$ cat src/rtl/collatz_host_ctrl.sv
// Host-side initiator for the byte-wide Collatz accelerator: writes a seed, kicks a job,
// waits for busy to drop (or times out), then reads orbit length and path record back.
module collatz_host_ctrl #(
    parameter int BITS        = 32,
    parameter int N_BYTES     = BITS / 8,
    parameter int READ_LAT    = 2,
    parameter int START_GUARD = 2,
    parameter int TIMEOUT     = 65535
) (
    input  logic            clk,
    input  logic            rst_n,
    input  logic            start,
    input  logic [BITS-1:0] seed,
    output logic            ready,
    output logic            done,
    output logic            timeout,
    output logic [BITS-1:0] orbit_len,
    output logic [BITS-1:0] path_rec,
    output logic [7:0]      dev_data_out,
    output logic [7:0]      dev_ctrl_out,
    input  logic [7:0]      dev_data_in,
    input  logic            dev_busy
);

    localparam int IW = $clog2(2 * N_BYTES + 1);
    localparam int LW = (READ_LAT > 1) ? $clog2(READ_LAT + 1) : 1;
    localparam int CW = $clog2(TIMEOUT + START_GUARD + 1);

    typedef enum logic [2:0] {
        S_IDLE,
        S_WRITE,
        S_KICK,
        S_GUARD,
        S_WAIT,
        S_READ,
        S_DONE
    } state_t;

    state_t          r_state;
    logic [BITS-1:0] r_shift;
    logic [IW-1:0]   r_idx;
    logic [LW-1:0]   r_lat;
    logic [CW-1:0]   r_cnt;
    logic [6:0]      w_lane;

    // Orbit bytes live at 0..N_BYTES-1, path bytes at 16..16+N_BYTES-1.
    function automatic logic [4:0] rd_addr(input logic [IW-1:0] idx);
        if (idx < IW'(N_BYTES))
            return 5'(idx);
        return 5'd16 + 5'(idx - IW'(N_BYTES));
    endfunction

    assign w_lane = {dev_ctrl_out[3:0], 3'b000};

    always_ff @(posedge clk) begin
        if (!rst_n) begin
            r_state      <= S_IDLE;
            r_shift      <= '0;
            r_idx        <= '0;
            r_lat        <= '0;
            r_cnt        <= '0;
            ready        <= 1'b1;
            done         <= 1'b0;
            timeout      <= 1'b0;
            orbit_len    <= '0;
            path_rec     <= '0;
            dev_data_out <= 8'h00;
            dev_ctrl_out <= 8'h80;
        end else begin
            case (r_state)
                S_IDLE: begin
                    if (start) begin
                        dev_data_out <= seed[7:0];
                        dev_ctrl_out <= 8'h00;
                        r_shift      <= seed >> 8;
                        r_idx        <= '0;
                        timeout      <= 1'b0;
                        orbit_len    <= '0;
                        path_rec     <= '0;
                        ready        <= 1'b0;
                        r_state      <= S_WRITE;
                    end
                end
                S_WRITE: begin
                    if (r_idx == IW'(N_BYTES - 1)) begin
                        dev_ctrl_out <= 8'hC0;
                        dev_data_out <= 8'h00;
                        r_state      <= S_KICK;
                    end else begin
                        r_idx        <= r_idx + IW'(1);
                        dev_ctrl_out <= {3'b000, 5'(r_idx + IW'(1))};
                        dev_data_out <= r_shift[7:0];
                        r_shift      <= r_shift >> 8;
                    end
                end
                S_KICK: begin
                    dev_ctrl_out <= 8'h80;
                    r_cnt        <= '0;
                    r_state      <= (START_GUARD == 0) ? S_WAIT : S_GUARD;
                end
                S_GUARD: begin
                    if (r_cnt == CW'(START_GUARD - 1)) begin
                        r_cnt   <= '0;
                        r_state <= S_WAIT;
                    end else begin
                        r_cnt <= r_cnt + CW'(1);
                    end
                end
                S_WAIT: begin
                    if (!dev_busy) begin
                        r_idx        <= '0;
                        r_lat        <= '0;
                        dev_ctrl_out <= {3'b100, rd_addr('0)};
                        r_state      <= S_READ;
                    end else if (r_cnt == CW'(TIMEOUT - 1)) begin
                        timeout <= 1'b1;
                        done    <= 1'b1;
                        r_state <= S_DONE;
                    end else begin
                        r_cnt <= r_cnt + CW'(1);
                    end
                end
                S_READ: begin
                    if (r_lat == LW'(READ_LAT - 1)) begin
                        if (dev_ctrl_out[4])
                            path_rec[w_lane +: 8] <= dev_data_in;
                        else
                            orbit_len[w_lane +: 8] <= dev_data_in;
                        r_lat <= '0;
                        if (r_idx == IW'(2 * N_BYTES - 1)) begin
                            dev_ctrl_out <= 8'h80;
                            done         <= 1'b1;
                            r_state      <= S_DONE;
                        end else begin
                            r_idx        <= r_idx + IW'(1);
                            dev_ctrl_out <= {3'b100, rd_addr(r_idx + IW'(1))};
                        end
                    end else begin
                        r_lat <= r_lat + LW'(1);
                    end
                end
                S_DONE: begin
                    done    <= 1'b0;
                    ready   <= 1'b1;
                    r_state <= S_IDLE;
                end
                default: r_state <= S_IDLE;
            endcase
        end
    end

endmodule

$ cat config.mk
export PLATFORM = ihp-sg13g2
export DESIGN_NAME = collatz_host_ctrl
export DESIGN_NICKNAME = d
export VERILOG_FILES = /design/src/rtl/collatz_host_ctrl.sv
export SDC_FILE = /design/constraint.sdc
export NUM_CORES = 1
export LEC_CHECK = 0
export BUFFER_PORTS_ARGS = -buffer_cell sg13g2_buf_2
export CORE_MARGIN = 25
export CORE_UTILIZATION = 50
export DETAILED_ROUTE_END_ITERATION = 7
export PLACE_DENSITY = 0.74
export SLEW_MARGIN = 20
export SYNTH_ARGS = -nofsm -noshare
export SYNTH_HDL_FRONTEND = slang
export SYNTH_SLANG_ARGS = --single-unit
$ cat constraint.sdc
create_clock -name clk -period 2.1 [get_ports clk]
set_input_delay 0.315 -clock clk [delete_from_list [all_inputs] [get_ports clk]]
set_output_delay 0.315 -clock clk [all_outputs]
set_load 0.02 [all_outputs]
**Word-level counts from Yosys, hierarchy flattened**

Cells that the tools add are included.

- Output and inout bits: 83
- Word-level logic and storage cells: 126
- Register bits: 141

- Equality and inequality tests: 25
- Multiplexer cells: 57
- Order comparisons: 1
- Add/sub/neg operators: 7
- Reductions and logical operators: 22
- Shift-type cells: 2

Operator list:

| kind | count |
|---|---|
| $mux 32 | 7 |
| $pmux 32 s2 | 3 |
| $bwmux 32 | 2 |
| $mux 17 | 3 |
| $pmux 17 s3 | 1 |
| $mux 8 | 6 |
| $pmux 8 s5 | 1 |
| $shift 8x9->32 const A | 1 |
| $shiftx 8x9->32 | 1 |
| $ne 2x2->1 const B | 13 |
| $mux 3 | 7 |
| $mux 4 | 5 |
| $pmux 3 s6 | 1 |
| $add 17x1->17 const B | 1 |
| $eq 17x1->1 const B | 1 |
| $eq 17x16->1 const B | 1 |
| $pmux 4 s4 | 1 |
| $pmux 8 s2 | 1 |
| $reduce_and 4->1 | 4 |
| $mux 5 | 3 |
| $reduce_and 6->1 | 2 |
| $mux 1 | 10 |
| $reduce_bool 2->1 | 5 |
| $eq 3x3->1 const B | 3 |
| 24 further kinds | 31 |

**Longest topological paths before layout**

Gate-level depths: netlist of the first run.

- Depth in word-level cells: 11
- Depth in mapped cells: 9
- Gate-level depth less buffers: 5

**Least setup slack after synthesis of the first run**

No wires, ideal clock.

- Kind: register -> register
- From: register r_state[1]
- To: register r_cnt[13]
- Path buffers: 4
- Required time: 1.975 ns
- Library setup time: 0.125 ns
- Arrival time: 1.065 ns
- Cell stages (with the launch flop): 10
- Setup slack: 0.910 ns
- Cell sequence: dfrbpq_1 > buf_8 > nand2b_1 > buf_4 > o21ai_1 > buf_4 > and4_1 > buf_8 > nand4_1 > a21oi_1

- Word-level cells in the longest chain between the ends: 3

RTL lines:

| item | RTL line | source |
|---|---|---|
| start, declared | 39 | `state_t r_state;` |
| start signal, assigned | 99 | `r_state <= (START_GUARD == 0) ? S_WAIT : S_GUARD;` |
| $eq 3x3->1 or $eq 3x2->1 (tied branches) | 70 | `case (r_state)` |
| $ne 2x2->1 (no line) or $reduce_bool 3->1 (tied branches) | -- |  |
| $reduce_and 3->1 (no line) | -- |  |
| end signal, assigned | 106 | `r_cnt <= r_cnt + CW'(1);` |
| end signal, assigned | 120 | `r_cnt <= r_cnt + CW'(1);` |
| end, declared | 43 | `logic [CW-1:0] r_cnt;` |

Parallel ways exist; a longest one is shown, timed or not.
A chain may end at the register's enable or synchronous reset.

**Worst setup path in the final report of the first run**

- From: register r_state[2]
- To: register orbit_len[10]

- Word-level cells in the longest chain between the ends: 3

RTL lines:

| item | RTL line | source |
|---|---|---|
| $eq 3x3->1 or $logic_not 3->1 (tied branches) | 70 |  |
| $ne 2x2->1 (no line) or $reduce_bool 2->1 (tied branches) | -- |  |
| $reduce_and 4->1 (no line) | -- |  |
| end signal, assigned by index | 128 | `orbit_len[w_lane +: 8] <= dev_data_in;` |
| end, declared | 17 | `output logic [BITS-1:0] orbit_len,` |

Parallel ways exist; a longest one is shown, timed or not.

==> results by group, run 1 <==
Setup path
  – CP startpoint: r_state[2]
  – R2R cell count: 8
  – Worst setup path endpoint: orbit_len[10]
  – R2R Path Start: r_state[2]
  – Critical path fanouts, max: 7
  – Crit path kind: flip-flop to flip-flop
  – Critical R2R Capture: orbit_len[10]
  – Reg2Reg Setup Slack: around 0.39 ns
  – Startpoint Class: flip-flop
  – Critical path required time: 2.34 ns
  – Worst Path Arrival: 1.94 ns
  – Setup crit end kind: flip-flop

CTS
  – Post-CTS Resized: 0
  – CTS H-tree depth: 5
  – Clk root buf: buf_8
  – Clock Tree Buf Depth: 3
  – Post-CTS Setup Repair Bufs: 0
  – Clk Latency, worst-skew pair: 0.37 ns
  – CTS tree: done
  – TritonCTS Buffers: 49
  – CTS sink count: between 100 and 150
  – Worst-path clk slew: approximately 0.03 ns
  – Number of hold buffers added after cts: 0

Run status
  – Status: finished, violations left
  – Failing checks: fanout limit

Cells and area
  – Final std cells w/o fill: roughly 1,100
  – Final Cell Area: 15,900 sq um
  – Share of cells above drive strength 1: 0.176
  – Nets@finish: approximately 1,100
  – Number of fill cells: 1,265
  – Area Overhead vs Synth: 26.4%
  – # diodes: 0

Floorplan
  – Placement Rows: 41
  – Well tap count: 0
  – Die Wd: 208 um
  – Starting Density: 0.513
  – Chip height: 208 um
  – Core area: around 24,000 sq um
  – Die area: ~43,000 sq um
  – I/O pins: 127

Synth
  – Most frequent cell after synthesis: dfrbpq_1
  – Yosys top cell area share: 0.515
  – Yosys reg bits: between 100 and 150
  – Mean Syn Cell Area: 16.5 sq um
  – Most frequent cells after synthesis: dfrbpq_1 (132), a21oi_1 (86), nand3_1 (80)
  – Synthesized cell area: 12,600 sq um
  – Ranking of synthesized cells by area: dfrbpq_1 (52%), a21oi_1 (6.2%), nand3_1 (5.8%)
  – Cells after Synth: ~760
  – Warnings, synthesis: 1
  – Synth area leader: dfrbpq_1
  – Seq/Total Area, Yosys: 0.515
  – Synth Flop Type: dfrbpq_1
  – Post-synthesis cell type count: 36

Routing
  – Remaining antenna violation count: 0
  – DRC marker count from the first detailed-route iteration: 355
  – Avg WL per Cell: between 20 and 30 um
  – Pre-antenna DRT Iters: 4
  – Routed vias/inst: between 5 and 6
  – Via Count: just over 6,000
  – Residual DRC: 0
  – Wirelength, routed: about 26,000 um

Timing
  – # setup viols final: 0
  – RSZ-0062 raised after global routing: false
  – Fmax: 0.586 GHz
  – Actual slew at the worst max-slew pin: ~0.52 ns
  – Period utilisation layout: 0.813
  – Max-slew headroom: 0.794
  – Setup TNS: 0 ns
  – Worst Skew: ~0.0075 ns
  – Final min period: about 1.7 ns
  – Max-slew violation count: 0
  – Max-fanout violation count: 1
  – Final Hold Viols: 0

Pwr
  – Sw Pwr: approximately 2 mW
  – Pint: around 6.7 mW
  – Pleak: 626 nW
  – Switching Share: 0.228
  – Comb power frac: 0.186
  – Clock power share: 0.368
  – Worst VDD drop: 12.4 mV
  – Sequential power share: 0.446
  – Power per cell area: 546 nW/um^2

Placement
  – Placed insts: between 1,000 and 1,500
  – IO buf count: 125
  – Post-DP Area: 14,300 sq um
  – RD Place Congestion: approximately 0.53
  – Final HPWL DP: 20,400 um

GRT
  – Largest net degree at the start of global routing: 17
  – Overall routing resource usage: 0.0808
  – Initial antenna violation count: 0
  – First-pass GRT wire length: 40,100 um
  – Vias in the first global route: 6,055
  – Total grt overflow: 0

Job
  – Max Cap Viol: 0

Hold path
  – Worst Hold Class: primary input to flip-flop
  – WHS Path Cells: 3
## cell families after synthesis
logic type | count (synthesis) | synth area share
AOI/OAI and AO/OA | 152 | 0.118
xor gates and xnor gates | 14 | 0.0162
buffers and inverters | 90 | 0.0664
DFF | 132 | 0.515
muxes | 24 | 0.0347
other | 2 | 0.00116
and+or+nand+nor | 348 | 0.248
## state kept, by name (all words and copies together), names as in the netlist
name,flops
r_idx,4
dev_data_out,8
orbit_len,32
r_cnt,17
path_rec,32
ready,1
r_lat,2
r_state,3
dev_ctrl_out,7
timeout,1
r_shift,24
done,1
## cell usage in the layout, fill, tap and decap left out
cell type,count
dfrbpq_1,132
tiehi,132
buf_2,126
a21oi_1,86
nand3_1,80
nor2_1,72
buf_1,65
nand2b_1,59
nand2_1,38
buf_8,33
o21ai_1,31
mux2_1,24
nor3_1,23
a22oi_1,21
and2_1,20
buf_16,16
inv_1,14
nand4_1,10
nand3b_1,9
xnor2_1,9
nor2b_1,7
a221oi_1,7
nor4_1,7
xor2_1,5
or3_1,5
and4_1,4
and3_1,4
a21o_1,4
nor2_2,3
a21oi_2,3
nor2b_2,2
or2_1,2
nor3_2,1
nand2b_2,1
nor4_2,1
tielo,1
## power groups by stage
stage	combinational, mW	clock, mW	sequential [mW]
5_1_grt	1.79	3.35	3.88
2_1_floorplan	1.28	0	3.89
6_report	1.61	3.19	3.86
4_1_cts	1.61	3.21	3.86
3_5_place_dp	1.60	0	3.89
3_3_place_gp	1.59	0	3.88
## worst min-delay path by stage
stage | end | start
2_1_floorplan | r_lat[1] | r_lat[1]
3_3_place_gp | done | done
3_5_place_dp | done | done
4_1_cts | r_shift[20] | seed[28]
5_1_grt | r_shift[20] | seed[28]
6_report | r_shift[20] | seed[28]
## stage by stage
step                      setup WS, ns  hold slack, ns  power, mW   util
final                            0.392           0.149       8.67  0.648
after global routing             0.247           0.132       9.02  0.648
after CTS                        0.434           0.126       8.68  0.648
after detailed placement         0.439           0.281       5.49  0.586
after global placement           0.487           0.283       5.47  0.586
after floorplan                  0.910           0.267       5.16      -
## worst max-delay path, stage by stage, from the launching register on
cell,delay [ns]
dfrbpq_1,0.23
buf_1,0.18
and2_1,0.16
nand3b_1,0.23
a21oi_2,0.22
buf_1,0.21
buf_1,0.16
nand3_1,0.10
a21oi_1,0.09
## area by class of cell
| class | instances | area, sq um | area share |
|---|---|---|---|
| repair buffers | 191 | 1610 | 0.102 |
| clock buffers | 49 | 1500 | 0.0948 |
| tie cells | 133 | 965 | 0.0608 |
| flip-flops and latches | 132 | 6470 | 0.408 |
| multi-input cells | 538 | 5240 | 0.330 |
| inverters | 10 | 54.4 | 0.00343 |
| clock inverters | 4 | 21.8 | 0.00137 |
## layer usage
layer	routed length, um	GRT usage	up-vias
Metal1	-	-	3186
Metal2	13800	0.199	2749
Metal3	12000	0.131	144
Metal4	749	0.000512	2
Metal5	18	0	-
No activity file was read; power rests on OpenSTA's default activity.
==> run 2, diff against run 1 <==
ABC_AREA = 1   (was not set)
clock period = 1.75 ns   (was 2.1 ns; I/O delays follow)
==> results by group, run 2 <==
Routing
  – Avg WL per Cell: ~24 um
  – Remaining antenna violation count: 0
  – Pre-antenna DRT Iters: 4
  – Routed vias/inst: between 5 and 6
  – Via Count: 6,207
  – DRC marker count from the first detailed-route iteration: 466
  – Residual DRC: 0
  – Wirelength, routed: 26,700 um

Cells and area
  – # diodes: 0
  – Share of cells above drive strength 1: 0.179
  – Biggest regs: orbit_len x32, path_rec x32, r_shift x24
  – Final Cell Area: 15,800 sq um
  – Most frequent cells in the layout: a21oi_1 (141), dfrbpq_1 (132), tiehi (132)
  – Number of fill cells: about 1,200
  – Nets@finish: around 1,200
  – Commonest non-fill, non-tap cell in the layout: a21oi_1
  – Area Overhead vs Synth: 31.0%

Synth
  – Synth Flop Type: dfrbpq_1
  – Seq/Total Area, Yosys: 0.537
  – Most frequent cells after synthesis: a21oi_1 (141), nand2_1 (137), dfrbpq_1 (132)
  – Yosys top cell area share: 0.537
  – Yosys reg bits: 132
  – Post-synthesis cell type count: 27
  – Cells after Synth: 796
  – Warnings, synthesis: 1
  – Mean Syn Cell Area: 15.1 sq um
  – Ranking of synthesized cells by area: dfrbpq_1 (54%), a21oi_1 (11%), nand2_1 (8.3%)
  – Synth area leader: dfrbpq_1
  – Most frequent cell after synthesis: a21oi_1
  – Synthesized cell area: 12,000 sq um

Timing
  – Fmax: 0.621 GHz
  – Period utilisation layout: 0.921
  – # setup viols final: 0
  – Actual slew at the worst max-slew pin: between 0.3 and 0.4 ns
  – Setup TNS: 0 ns
  – Max-slew headroom: 0.870
  – Final min period: between 1.5 and 2 ns
  – Max-slew violation count: 0
  – RSZ-0062 raised after global routing: false
  – Final Hold Viols: 0
  – Worst Skew: about 0.0064 ns
  – Max-fanout violation count: 1

Setup path
  – R2R cell count: 10
  – Critical R2R Capture: path_rec[18]
  – Startpoint Class: flip-flop
  – Setup crit end kind: flip-flop
  – Worst setup path endpoint: path_rec[18]
  – Critical path fanouts, max: 8
  – Critical path required time: about 2.0 ns
  – R2R Path Start: r_state[1]
  – CP startpoint: r_state[1]
  – Reg2Reg Setup Slack: approximately 0.14 ns
  – Worst Path Arrival: roughly 1.9 ns
  – Crit path kind: flip-flop to flip-flop

GRT
  – Largest net degree at the start of global routing: 17
  – Overall routing resource usage: 0.0848
  – Vias in the first global route: 6,269
  – Initial antenna violation count: 0
  – Total grt overflow: 0
  – First-pass GRT wire length: around 41,000 um

Pwr
  – Clock power share: 0.335
  – Worst VDD drop: 16.3 mV
  – Sequential power share: 0.429
  – Comb power frac: 0.237
  – Power per cell area: roughly 720 nW/um^2
  – Switching Share: 0.277
  – Pleak: 563 nW
  – Pint: 8.25 mW
  – Sw Pwr: approximately 3.2 mW

Floorplan
  – Die Wd: 205 um
  – I/O pins: 127
  – Starting Density: 0.516
  – Well tap count: 0
  – Core area: 23,400 sq um
  – Placement Rows: 40
  – Die area: 42,100 sq um
  – Chip height: 205 um

CTS
  – TritonCTS Buffers: 49
  – Number of hold buffers added after cts: 0
  – CTS tree: done
  – Worst-path clk slew: approximately 0.03 ns
  – Clock Tree Buf Depth: 3
  – Clk root buf: buf_8
  – CTS H-tree depth: 5
  – CTS sink count: 132
  – Clk Latency, worst-skew pair: between 0.3 and 0.4 ns

Placement
  – RD Place Congestion: 0.555
  – Final HPWL DP: between 20,000 and 25,000 um
  – IO buf count: 125
  – Post-DP Area: 14,200 sq um

Job
  – Max Cap Viol: 0

Run status
  – Status: finished, violations left
  – Failing checks: fanout limit

Hold path
  – Worst Hold Class: primary input to flip-flop
==> run 2: timing repair <==
action / CTS / global route
setup buffers: 0 / 2
endpoints found under the setup margin: 0 / 51
resized for setup: 0 / 9
endpoints found under the hold margin: 0 / 0
==> run 2: cell type report <==
| cell class | count | area (sq um) | share of cell area |
|---|---|---|---|
| multi-input cells | 560 | 4780 | 0.303 |
| clock buffers | 49 | 1500 | 0.0953 |
| inverters | 45 | 281 | 0.0178 |
| repair buffers | 206 | 1760 | 0.111 |
| flip-flops and latches | 132 | 6470 | 0.410 |
| tie cells | 133 | 965 | 0.0612 |
| clock inverters | 4 | 21.8 | 0.00138 |
==> run 2: per-stage QoR <==
step	power, mW	hold slack, ns	std cells	util	setup WS [ns]
2_1_floorplan	6.82	0.258	927	-	0.417
3_3_place_gp	7.46	0.273	1074	0.607	0.169
4_1_cts	11.4	0.0644	1127	0.673	0.0742
5_1_grt	12.0	0.0697	1129	0.675	0.00132
6_report	11.4	0.0892	1129	0.675	0.139
3_5_place_dp	7.51	0.274	1074	0.607	0.0897
==> run 2: power by group through the flow <==
stage,combinational [mW],sequential (mW),clock [mW]
after global routing,3.02,4.93,4.02
final,2.70,4.89,3.82
after CTS,2.62,4.90,3.86
after global placement,2.54,4.92,0
after floorplan,1.87,4.95,0
after detailed placement,2.58,4.93,0
==> run 2: kinds of logic after synthesis <==
group                     after synthesis  synth area share
and+or+nand+nor                       368             0.248
xor gates and xnor gates                1           0.00120
DFF                                   132             0.537
other                                   2           0.00120
AOI/OAI and AO/OA                     191             0.145
buffers and inverters                 102            0.0678
==> run 2: worst max-delay path, stage by stage, from the launching register on <==
cell and delay (ns):
dfrbpq_1 0.28, inv_16 0.05, nand2_2 0.08, nor2_1 0.16, buf_1 0.20, buf_2 0.20
nand2_1 0.10, nand3_1 0.05, buf_1 0.18, nand2_1 0.09, a21oi_1 0.09
==> run 2: how the worst min path moves through the flow <==
stage	start	to	slack [ns]	cells after the start
6_report	seed[29]	r_shift[21]	0.09	3
5_1_grt	seed[29]	r_shift[21]	0.07	3
4_1_cts	seed[30]	r_shift[22]	0.06	3
3_5_place_dp	r_lat[1]	r_lat[1]	0.27	1
3_3_place_gp	r_lat[1]	r_lat[1]	0.27	1
2_1_floorplan	r_lat[1]	r_lat[1]	0.26	1
==> run 2: routing by layer <==
layer | wire length (um) | track usage | vias up
Metal1 | - | - | 3315
Metal2 | 14200 | 0.219 | 2721
Metal3 | 11400 | 0.130 | 166
Metal4 | 1030 | 0 | 5
Metal5 | 72 | 0 | -
==> run 3, diff against run 2 <==
CORE_UTILIZATION = 56   (was 50)
PLACE_DENSITY = 0.82   (was 0.74)
==> results by group, run 3 (synthesis gave the netlist of run 2 again) <==
Timing
  – Final min period: approximately 1.6 ns
  – Final Hold Viols: 0
  – Final worst slack: 0.141 ns
  – Max-slew violation count: 0
  – Period utilisation layout: 0.919
  – Worst Skew: between 0.015 and 0.02 ns
  – Final hold slack: 0.0850 ns
  – Fmax: around 0.62 GHz
  – Max-fanout violation count: 1
  – Actual slew at the worst max-slew pin: ~0.36 ns
  – Max-slew headroom: 0.857
  – # setup viols final: 0

Routing
  – Avg WL per Cell: around 23 um
  – Via Count: between 6,000 and 7,000
  – Routed vias/inst: 5.54
  – DRC marker count from the first detailed-route iteration: 385
  – Residual DRC: 0
  – Wirelength, routed: 25,400 um
  – Remaining antenna violation count: 0
  – Pre-antenna DRT Iters: 5

Placement
  – DP Worst Slack: 0.115 ns
  – Final HPWL DP: 19,800 um
  – RD Place Congestion: 0.558
  – IO buf count: between 100 and 150
  – Placed insts: around 1,100
  – Post-DP Area: 14,100 sq um

GRT
  – Total grt overflow: 0
  – Largest net degree at the start of global routing: 17
  – Overall routing resource usage: 0.0871
  – Initial antenna violation count: 0
  – Vias in the first global route: approximately 6,000
  – First-pass GRT wire length: 39,100 um

CTS
  – Clk root buf: buf_8
  – Clk Latency, worst-skew pair: 0.37 ns
  – Clock Tree Buf Depth: 3
  – TritonCTS Buffers: a little under 50
  – Number of hold buffers added after cts: 0
  – CTS tree: done
  – CTS H-tree depth: 5
  – Worst-path clk slew: approximately 0.020 ns
  – CTS sink count: 132

Setup path
  – Setup crit end kind: flip-flop
  – Number of stages on the worst setup path: 10
  – Crit path kind: flip-flop to flip-flop
  – Top Family by Delay on Critical Path: simple AND/OR/NAND/NOR gates
  – CP startpoint: r_state[1]
  – CP max stage delay: 0.27 ns
  – Critical-path cell list: inv_16, nand2_2, nor2_1, buf_1, buf_2, buf_1, nand2_1, nor2_1, nand3_1, a21oi_1
  – Slowest CP cell: dfrbpq_1
  – R2R Path Start: r_state[1]
  – Critical path required time: 1.99 ns
  – Worst Path Arrival: roughly 1.9 ns
  – Critical path fanouts, max: 8
  – R2R cell count: 10
  – Startpoint Class: flip-flop
  – Bufs and invs on worst path: 4

Cells and area
  – Area Overhead vs Synth: 30.2%
  – Most frequent cells in the layout: a21oi_1 (141), nand2_1 (136), dfrbpq_1 (132), tiehi (132), buf_2 (129)
  – Commonest non-fill, non-tap cell in the layout: a21oi_1
  – Biggest regs: orbit_len x32, path_rec x32, r_shift x24
  – Final std cells w/o fill: 1,122
  – Nets@finish: 1,164
  – Share of cells above drive strength 1: 0.172
  – Number of fill cells: 968
  – Final Cell Area: 15,700 sq um
  – # diodes: 0

Run status
  – Failing checks: fanout limit
  – Status: finished, violations left

Hold path
  – WHS Path Cells: 3
  – Hold path start: seed[30]
  – Worst Hold Class: primary input to flip-flop

Pwr
  – Worst VDD drop: 10.7 mV
  – Power per cell area: 718 nW/um^2
  – Pleak: 424 nW

Floorplan
  – Well tap count: 0
  – Core area: 21,000 sq um
  – I/O pins: 127
  – Starting Density: 0.575
  – Chip height: 197 um
  – Die Wd: 197 um
  – Die area: 38,700 sq um
  – Placement Rows: 38

Job
  – Max Cap Viol: 0
## run 3: power by group
group / internal, mW / switching, mW
clock network: 2.71 / 1.10
registers: 4.69 / 0.202
logic: 0.755 / 1.79
## run 3: stage by stage
step | TNS, ns | power [mW] | utilization
after floorplan | 0 | 6.82 | -
after global placement | 0 | 7.35 | 0.675
after detailed placement | 0 | 7.41 | 0.675
after CTS | 0 | 11.3 | 0.747
after global routing | -0.0245 | 11.8 | 0.748
final | 0 | 11.3 | 0.748
## run 3: path summary, 6_finish.rpt
path,endpoint,slack (ns)
hold / removal,r_shift[22],0.09
hold reg to reg,r_lat[1],0.27
setup reg to reg,orbit_len[0],0.14
setup / recovery,orbit_len[0],0.14
## run 3: area by class of cell
class	count	area, sq um	area share
timing repair buffer	199	1680	0.107
inverter	45	281	0.0179
tie	133	965	0.0616
clock buffer	49	1500	0.0959
clock inverter	4	21.8	0.00139
sequential	132	6470	0.412
multi-input combinational	560	4760	0.304
## run 3: routing by layer
metal / vias up / wire length (um) / GRT usage
Metal1: 3290 / - / -
Metal3: 147 / 10700 / 0.132
Metal5: - / 92 / 0
Metal4: 8 / 708 / 0
Metal2: 2768 / 13900 / 0.227
## run 3: tightest hold or removal path: stages
cell	delay [ns]
buf_2	0.06
nand3_1	0.04
a21oi_1	0.05
## run 3: what timing repair did
action	CTS	global route
endpoints found under the setup margin	0	30
resized for setup	0	4
setup buffers	0	0
